--- config.mk ---
export PLATFORM = ihp-sg13g2
export DESIGN_NAME = operand_loader
export DESIGN_NICKNAME = d
export VERILOG_FILES = /design/src/rtl/operand_loader.sv
export SDC_FILE = /design/constraint.sdc
export NUM_CORES = 1
export LEC_CHECK = 0
export ABC_AREA = 1
export BUFFER_PORTS_ARGS = -buffer_cell sg13g2_buf_2
export CAP_MARGIN = 25
export CORE_MARGIN = 17
export CORE_UTILIZATION = 35
export DETAILED_ROUTE_END_ITERATION = 16
export PLACE_DENSITY = 0.58
export REMOVE_ABC_BUFFERS = 1
export SLEW_MARGIN = 10
export SYNTH_ARGS = -nofsm -noshare
export SYNTH_HDL_FRONTEND = slang
export SYNTH_SLANG_ARGS = --single-unit
--- constraint.sdc ---
create_clock -name CLOCK_50 -period 1.65 [get_ports CLOCK_50]
set_clock_uncertainty 0.1 [all_clocks]
set_input_delay 0.0825 -clock CLOCK_50 [delete_from_list [all_inputs] [get_ports CLOCK_50]]
set_output_delay 0.0825 -clock CLOCK_50 [all_outputs]
set_load 0.03 [all_outputs]
--- src/rtl/operand_loader.sv ---
// operand_loader: debounced sequential entry of X, Y and carry-in for the adder lab datapath.
module operand_loader #(
    parameter int WIDTH = 4,
    parameter int DEBOUNCE_CYCLES = 500000
) (
    input  logic             CLOCK_50,
    input  logic             Reset,
    input  logic             KEY,
    input  logic [WIDTH:0]   SW,
    output logic [WIDTH-1:0] X,
    output logic [WIDTH-1:0] Y,
    output logic             Cin,
    output logic             Valid,
    output logic [1:0]       Phase
);
    localparam int CW = $clog2(DEBOUNCE_CYCLES);
    localparam logic [CW-1:0] LAST = CW'(DEBOUNCE_CYCLES - 1);
    typedef enum logic [1:0] {LOAD_X = 2'd0, LOAD_Y = 2'd1, SHOW = 2'd2} state_t;
    logic key_s1, key_s2, db, press, settle;
    logic [CW-1:0] cnt;
    state_t state, next;
    assign settle = (key_s2 != db) && (cnt == LAST);
    always_ff @(posedge CLOCK_50) begin
        if (Reset) begin
            key_s1 <= 1'b1;
            key_s2 <= 1'b1;
            db     <= 1'b1;
            cnt    <= '0;
            press  <= 1'b0;
        end else begin
            key_s1 <= KEY;
            key_s2 <= key_s1;
            cnt    <= (key_s2 == db || settle) ? '0 : cnt + CW'(1);
            db     <= settle ? key_s2 : db;
            // only the released-to-pressed transition of the debounced level is an event
            press  <= settle && db;
        end
    end
    always_comb begin
        next = state;
        case (state)
            LOAD_X:  next = press ? LOAD_Y : LOAD_X;
            LOAD_Y:  next = press ? SHOW : LOAD_Y;
            SHOW:    next = press ? LOAD_X : SHOW;
            default: next = LOAD_X;
        endcase
    end
    always_ff @(posedge CLOCK_50) begin
        if (Reset) begin
            state <= LOAD_X;
            X     <= '0;
            Y     <= '0;
            Cin   <= 1'b0;
            Valid <= 1'b0;
        end else begin
            state <= next;
            if (press && state == LOAD_X) X <= SW[WIDTH-1:0];
            if (press && state == LOAD_Y) begin
                Y     <= SW[WIDTH-1:0];
                Cin   <= SW[WIDTH];
                Valid <= 1'b1;
            end
            if (press && state == SHOW) Valid <= 1'b0;
        end
    end
    assign Phase = state;
endmodule

# Yosys cells after proc, flatten, opt, wreduce, memory -nomap -nowiden

Cells that the tools add are included.

Register bits after elaboration: 35
Latch bits: 0
Memory bits (writable): 0
Memory bits (read-only): 0
Input bits: 8
Output and inout port bits: 12
Word-level logic and storage cells: 29
Memories: 0

$add $sub $neg: 1
Multiply operators: 0
Div/mod/pow operators: 0
Magnitude comparators: 0
Equality and inequality tests: 5
Shift-type cells: 0
Multiplexer cells: 4
Bitwise operators: 0
Reductions and logical operators: 9

Operators with widths:

| kind                                                                  | count |
|---|---|
| 19-bit by 1-bit adder with 19-bit output, second input constant       | 1 |
| 19-bit equality test, second input constant                           | 1 |
| 2-bit one-hot mux with 3 select lines                                 | 1 |
| 1-bit logical AND                                                     | 5 |
| 2-bit two-way mux                                                     | 2 |
| 2-bit OR reduction                                                    | 2 |
| 2-bit by 1-bit equality test with 1-bit output, second input constant | 1 |
| 2-bit equality test, second input constant                            | 1 |
| 2-bit logical NOT                                                     | 1 |
| 1-bit equality test                                                   | 1 |
| 1-bit logical OR                                                      | 1 |
| 1-bit two-way mux                                                     | 1 |
| 1-bit inequality test                                                 | 1 |

# Longest topological paths before layout

Gate-level depths: netlist of the first run.

Depth in word-level cells: 4
Gate-level depth with buffers: 9
Gate-level depth less buffers: 9

# Worst setup path before layout of the first run

OpenSTA, ideal clock, no wires.

Path kind: register -> register
Start: reg cnt[0]
End: reg cnt[18]
Library setup time: 119 ps
Data arrival time: 1,358 ps
Data required time: 1,431 ps
Slack: 73 ps
Cell stages (with the launch flop): 10
Buffers on the path: 0
Period minus slack after synthesis: 1,577 ps
Path through: dfrbpq_1 > nand3_1 > nor3_2 > nand4_1 > nor3_2 > nand4_1 > nor3_2 > nand3_1 > nand2b_1 > nor2b_2

Cells in the longest elaborated chain, start to end: 4
Elaborated cells on any way between the ends: 5
Those cells by class: 1 x add/sub; 1 x eq/ne; 3 x reduce/logical

Ends and longest elaborated chain:

| what                                                                                             | line | text |
|---|---|---|
| from (decl)                                                                                      | 20   | `logic [CW-1:0] cnt;` |
| from (signal assigned)                                                                           | 33   | `cnt <= (key_s2 == db \|\| settle) ? '0 : cnt + CW'(1);` |
| parallel branches: the longest is 4 deep, another holds 19-bit by 1-bit adder with 19-bit output | n/a  |  |

Several ways; the timed one is not identified.
A chain may end at the register's enable or synchronous reset.

# Worst setup path in the final report of the first run

Start: reg cnt[0]
End: reg cnt[1]

The elaborated chain is that of the path after synthesis.

==> results by group, run 1 <==
Timing
  – Max-fanout violation count: 0
  – Setup ws final: -85.3 ps
  – Setup Viol. Count Final: 1
  – Final worst-path cycle share: 1.05
  – Final Hold Vio Count: 0
  – RSZ-0062 raised after global routing: true
  – Hold WS: between 150 and 200 ps
  – Max Fclk: slightly below 0.6 GHz
  – Tmin final: 1740 ps
  – Relative slew slack: 0.877
  – Slew Limit Fails: 0
  – Worst Tran Pin Value: 308 ps

Die
  – Initial Utilization: 0.366
  – Std cell rows: 23
  – Chip height: about 120 um
  – Die X: 124 um
  – Tapcells: 0
  – DIE AREA: 0.0155 sq mm
  – I/O pins: 20
  – Core Box Area: around 0.008 sq mm

Yosys
  – Seq/Total Area, Yosys: 0.600
  – Post-synthesis register bit count: 35
  – Mean Syn Cell Area: 16.3 sq um
  – Yosys warning count: 1
  – Synth Cell Area: 0.00286 sq mm
  – Top FF cell, synth: dfrbpq_1
  – Post-synth cell types: 20
  – Synth Instances: 175

CTS
  – CTS tree: done
  – Max H-tree Level: 3
  – CTS buffer count: 9
  – Root Driver: buf_4
  – Clock latency on the worst-skew pair: 220 ps
  – Clock sink count: 35
  – Clk pin slew, worst setup/hold paths: 40 ps
  – Clock tree buffer depth: 2

Outcome
  – Outcome: finished, violations left
  – Failing checks: setup timing

GRT
  – Number of global-route vias before repair: 1271
  – Global route total overflow: 0
  – Global-route wire length before repair: 6740 um
  – Largest net degree at the start of global routing: 9
  – GRT Util Overall: 0.0413
  – Initial antenna violation count: 0

Finish
  – Area Growth Syn to Fin: 30.8%
  – Share of layout cells above drive strength 1: 0.143
  – Non-Filler Instances: 273
  – Most frequent cells in the layout: inv_1 (36), tiehi (35), dfrbpq_1 (33)
  – Most common cell after layout, fill and taps aside: inv_1
  – Nets: 278
  – # diodes: 0

Critical path
  – Reg-to-Reg Start: cnt[0]
  – Critical path data arrival time: approximately 1700 ps
  – Critical path fanouts, max: 4
  – Worst setup path start: cnt[0]
  – CP startpoint kind: flop
  – FF-to-FF End: cnt[1]
  – Worst EP required: 1640 ps
  – Worst Setup End Kind: flop
  – R2R depth: 19
  – WS Path Type: reg2reg
  – CP endpoint: cnt[1]
  – Reg-to-reg setup timing slack: -90 ps

Placed design
  – Detailed Place HPWL: between 3000 and 4000 um
  – DP Cell Count: 233
  – Port Buffers: 19
  – RePlAce Congestion: 0.436

Power
  – Power per cell area: roughly 430 mW/mm^2
  – Maximum vdd ir drop: 3140 uV
  – Leak: about 270 nW

Route
  – DR iter-0 viols: 80
  – Via count: about 1300
  – DRC: 0
  – DR vias/cell: roughly 4.8
  – 1st-pass router iterations: 4
  – Final wirelength: roughly 4400 um
  – Final antenna-violating net count: 0
  – Post-DR wirelength/cell: 16.2 um

Worst hold path
  – Worst Hold Class: reg2reg

Job
  – Max Cap Violations: 0
==> registers in the layout (all words and copies together) (netlist names) <==
name    count
cnt        19
X           4
Y           4
Phase       2
Cin         1
Valid       1
db          1
key_s1      1
key_s2      1
press       1
==> metrics by stage <==
step	utilization	power (mW)	area, sq um	worst slack (ps)	TNS (ps)
finish	0.479	1.60	3740	-85.3	-85.3
detailed placement	0.424	1.18	3310	67.1	0
CTS	0.459	1.61	3580	43.8	0
floorplan	-	1.17	3070	68.8	0
global route	0.479	1.66	3740	-212	-458
global placement	0.424	1.18	3310	106	0
==> per-layer routing <==
metal,global-route usage,routed length (um),up-vias
Metal3,0.0681,2080,9
Metal4,0,48,0
Metal5,0,0,-
Metal1,-,-,751
Metal2,0.101,2300,541
==> Yosys cell counts, drive strengths merged, types with 4 or more instances <==
cell type   n  share of area
inv        31          0.059
o21ai      11          0.035
nand3       6          0.019
nand2b      4          0.013
buf         4          0.010
nor2       27          0.070
nor3       19          0.068
nand2      12          0.032
dfrbpq     35           0.60
nand4       5          0.019
a21oi      12          0.038
==> worst max-delay path, cell delays in order, from the launching register on <==
cell and delay [ps]:
dfrbpq_2 200, buf_1 80, buf_1 60, buf_1 70
buf_1 80, buf_1 70, buf_1 60, buf_1 60
buf_1 70, buf_1 60, buf_1 60, buf_1 70
buf_1 80, buf_1 70, buf_1 70, buf_1 70
buf_1 60, buf_1 70, nor2_1 40, nor3_1 100
==> how the worst min path moves through the flow <==
stage	cells past startpoint	slack, ps	start	end
5_1_grt	1	190	key_s1	key_s2
6_report	1	170	cnt[0]	cnt[0]
3_3_place_gp	2	130	Reset	Phase[1]
2_1_floorplan	1	40	Reset	Phase[1]
3_5_place_dp	2	130	Reset	Phase[1]
4_1_cts	1	180	key_s1	key_s2
==> timing repair <==
item,4_1_cts,5_1_grt
resized for setup,0,5
hold buffers,7,0
setup buffers,0,19
hold endpoints to repair,11,0
endpoints found under the setup margin,0,5
==> logic make-up (layout without fill, tap and decap cells) <==
kind of cell	after synthesis	in the layout	synth area share
XOR/XNOR	2	2	0.0102
other	1	35	0.00254
AO/OA/AOI/OAI	23	23	0.0731
flip-flops	35	35	0.600
AND/OR/NAND/NOR	79	79	0.245
buffers and inverters	35	99	0.0693
==> power by group <==
part | switching (mW) | total (mW) | internal, mW
sequential | 0.000954 | 1.14 | 1.14
combinational | 0.0234 | 0.0436 | 0.0201
clock | 0.207 | 0.416 | 0.209
==> final cells by class <==
cell class,count,area (sq um)
timing repair buffer,54,492
sequential,35,1720
clock buffer,9,131
fill,465,4070
clock inverter,5,27.2
multi-input combinational,104,945
inverter,31,169
tie,35,254
Power figures use the tool's default switching activity.
==> run 2, diff against run 1 <==
Settings changed: ABC_AREA 1 to unset, PLACE_DENSITY 0.58 to 0.57.
==> run 2 against run 1 <==
Effect of this change:
- the run now ends clean
- via count up 4.1%
- hold slack better by 11 ps
- first-iteration DRC count up 3.8%
- maximum frequency up 31%
- design area up 1.6%
- sequential share of layout area down 0.82 points
- die area up 6.0%
- count of clock-buffer cells in the layout unchanged
- routed wire length up 6.1%
- critical endpoint is now cnt[9]
- largest power group unchanged
==> results by group, run 2 <==
Power
  – Leak: 304 nW (was 268 nW)
  – Maximum vdd ir drop: 2510 uV (was 3140 uV)
  – Power per cell area: 416 mW/mm^2 (was 428 mW/mm^2)

Die
  – Tapcells: 0 (unchanged)
  – Std cell rows: 24 (was 23)
  – Chip height: 128 um (was 124 um)
  – DIE AREA: 0.0164 sq mm (was 0.0155 sq mm)
  – Core Box Area: 0.00849 sq mm (was 0.00780 sq mm)
  – Initial Utilization: 0.364 (was 0.366)
  – I/O pins: 20 (unchanged)
  – Die X: 128 um (was 124 um)

Route
  – DR top layer: Metal4 (unchanged)
  – Metal4 wire length: 40 um (was 48 um)
  – Final antenna-violating net count: 0 (unchanged)
  – DR vias/cell: 5.46 (was 4.77)
  – Metal2 wire length: 2460 um (was 2300 um)
  – DR iter-0 viols: 83 (was 80)
  – DRC: 0 (unchanged)
  – Metal3 Wirelength: 2200 um (was 2080 um)
  – Final wirelength: 4700 um (was 4430 um)
  – 1st-pass router iterations: 4 (unchanged)
  – Post-DR wirelength/cell: 18.9 um (was 16.2 um)
  – Via count: 1354 (was 1301)

Critical path
  – Worst EP required: 1640 ps (about the same)
  – Critical path fanouts, max: 7 (was 4)
  – Worst Setup End Kind: flop (unchanged)
  – R2R depth: 6 (was 19)
  – CP startpoint kind: flop (unchanged)
  – Critical path data arrival time: 1310 ps (was 1720 ps)
  – WS Path Type: reg2reg (unchanged)

Yosys
  – Synth area leaders: dfrbpq_1 (55%), xnor2_1 (6.6%), nor3_1 (5.6%) (was dfrbpq_1 (60%), nor2_1 (6.6%), inv_1 (5.9%))
  – Top cells by count, synth: dfrbpq_1 (35), nor3_1 (19), nand2_1 (14), xnor2_1 (14), a21oi_1 (13) (was dfrbpq_1 (35), inv_1 (31), nor2_1 (26), nor3_1 (16), a21oi_1 (12))
  – Yosys warning count: 1 (unchanged)
  – Post-synth cell types: 26 (was 20)
  – Synth Cell Area: 0.00309 sq mm (was 0.00286 sq mm)
  – Most common cell in the netlist: dfrbpq_1 (unchanged)
  – Dominant cell type by area after synthesis: dfrbpq_1 (unchanged)
  – Top FF cell, synth: dfrbpq_1 (unchanged)
  – Synth top area share: 0.554 (was 0.600)
  – Synth Instances: 171 (was 175)
  – Seq/Total Area, Yosys: 0.554 (was 0.600)
  – Mean Syn Cell Area: 18.1 sq um (was 16.3 sq um)
  – Post-synthesis register bit count: 35 (unchanged)

Placed design
  – DP Worst Slack: 333 ps (was 67.1 ps)
  – Detailed Place HPWL: 3570 um (was 3030 um)
  – Port Buffers: 19 (unchanged)
  – RePlAce Congestion: 0.436 (unchanged)
  – DP Cell Count: 227 (was 233)

Timing
  – RSZ-0062 raised after global routing: false (was true)
  – Final Hold Vio Count: 0 (unchanged)
  – Setup ws final: 327 ps (was -85.3 ps)
  – Hold WS: 184 ps (was 173 ps)
  – Max Fclk: 0.756 GHz (was 0.576 GHz)
  – Relative slew slack: 0.881 (was 0.877)
  – Max-fanout violation count: 0 (unchanged)
  – Setup Viol. Count Final: 0 (was 1)
  – Tmin final: 1320 ps (was 1740 ps)
  – Setup Total Neg Slack: 0 ps (was -85.3 ps)
  – Final worst-path cycle share: 0.802 (was 1.05)
  – Slew Limit Fails: 0 (unchanged)
  – Worst Tran Pin Value: 298 ps (was 308 ps)

Worst hold path
  – Worst Hold Class: reg2reg (unchanged)
  – WHS Path Cells: 1 (unchanged)

CTS
  – CTS tree: done (unchanged)
  – CTS buffer count: 9 (unchanged)
  – Root Driver: buf_4 (unchanged)
  – Max H-tree Level: 3 (unchanged)
  – Postcts setup bufs: 0 (unchanged)
  – Clock sink count: 35 (unchanged)
  – Clk pin slew, worst setup/hold paths: 40 ps (about the same)
  – Post_cts resized: 0 (unchanged)
  – Clock latency on the worst-skew pair: 220 ps (about the same)
  – Clock tree buffer depth: 2 (unchanged)

Finish
  – Largest regs: cnt: 19 flops, X: 4 flops, Y: 4 flops (unchanged)
  – Fill count: 528 (was 465)
  – Biggest register: cnt (unchanged)
  – Area Growth Syn to Fin: 22.7% (was 30.8%)
  – Share of layout cells above drive strength 1: 0.133 (was 0.143)
  – Non-Filler Instances: 248 (was 273)
  – Largest register FFs: 19 (unchanged)
  – End-of-flow core utilization: 0.447 (was 0.479)
  – # diodes: 0 (unchanged)
  – Most frequent cells in the layout: dfrbpq_1 (35), tiehi (35), nor3_1 (19), buf_2 (19) (was inv_1 (36), tiehi (35), dfrbpq_1 (33))
  – Nets: 253 (was 278)

GRT
  – GRT Util Overall: 0.0442 (was 0.0413)
  – Global route total overflow: 0 (unchanged)
  – Global-route wire length before repair: 7860 um (was 6740 um)
  – Largest net degree at the start of global routing: 9 (unchanged)
  – Initial antenna violation count: 0 (unchanged)
  – Number of global-route vias before repair: 1425 (was 1271)

Outcome
  – Outcome: finished clean (was finished, violations left)

Job
  – Max Cap Violations: 0 (unchanged)
run 2: through the flow:
stage | power, mW | area, sq um
after detailed placement | 1.18 | 3520
after global routing | 1.63 | 3800
after global placement | 1.18 | 3520
after floorplan | 1.17 | 3260
final | 1.58 | 3800
after CTS | 1.60 | 3800
run 2: worst max-delay path, cell delays in order (launching register included):
cell and delay (ps):
dfrbpq_1 240, nand4_1 220, buf_1 190, buf_1 130, nor3_1 150, xnor2_1 90
nor3_1 80
run 2: power breakdown:
| part | internal, mW | switching (mW) | total [mW] |
|---|---|---|---|
| clock | 0.208 | 0.194 | 0.403 |
| combinational | 0.0161 | 0.0188 | 0.0350 |
| sequential | 1.14 | 0.00124 | 1.14 |
| total | 1.37 | 0.215 | 1.58 |
run 2: kinds of logic after synthesis:
logic type | Yosys count | share of synthesized area
multiplexers | 2 | 0.0117
buffers and inverters | 15 | 0.0352
AND/OR/NAND/NOR | 85 | 0.268
AO/OA/AOI/OAI | 15 | 0.0440
XOR/XNOR | 18 | 0.0845
other | 1 | 0.00235
flip-flops | 35 | 0.554
run 2: what timing repair did:
action                                  CTS  global route
hold buffers                              7             0
endpoints found under the setup margin    0             0
endpoints found under the hold margin    11             0
run 2: final timing paths:
kind	start	endpoint	slack, ps
setup / recovery	cnt[0]	cnt[9]	330
hold / removal	key_s1	key_s2	180
setup reg to reg	cnt[0]	cnt[9]	330
hold reg to reg	key_s1	key_s2	180
run 2: per-layer routing:
layer   GRT usage  vias up
Metal5          0        -
Metal3     0.0727       16
Metal1          -      744
Metal4          0        0
Metal2      0.108      594
run 2: final cells by class:
| cell class | instances | area [sq um] | share of cell area |
|---|---|---|---|
| flip-flops and latches | 35 | 1710 | 0.452 |
| multi-input cells | 120 | 1260 | 0.333 |
| repair buffers | 38 | 374 | 0.0985 |
| tie cells | 35 | 254 | 0.0669 |
| clock buffers | 9 | 131 | 0.0344 |
| inverters | 6 | 32.7 | 0.00860 |
| clock inverters | 5 | 27.2 | 0.00717 |
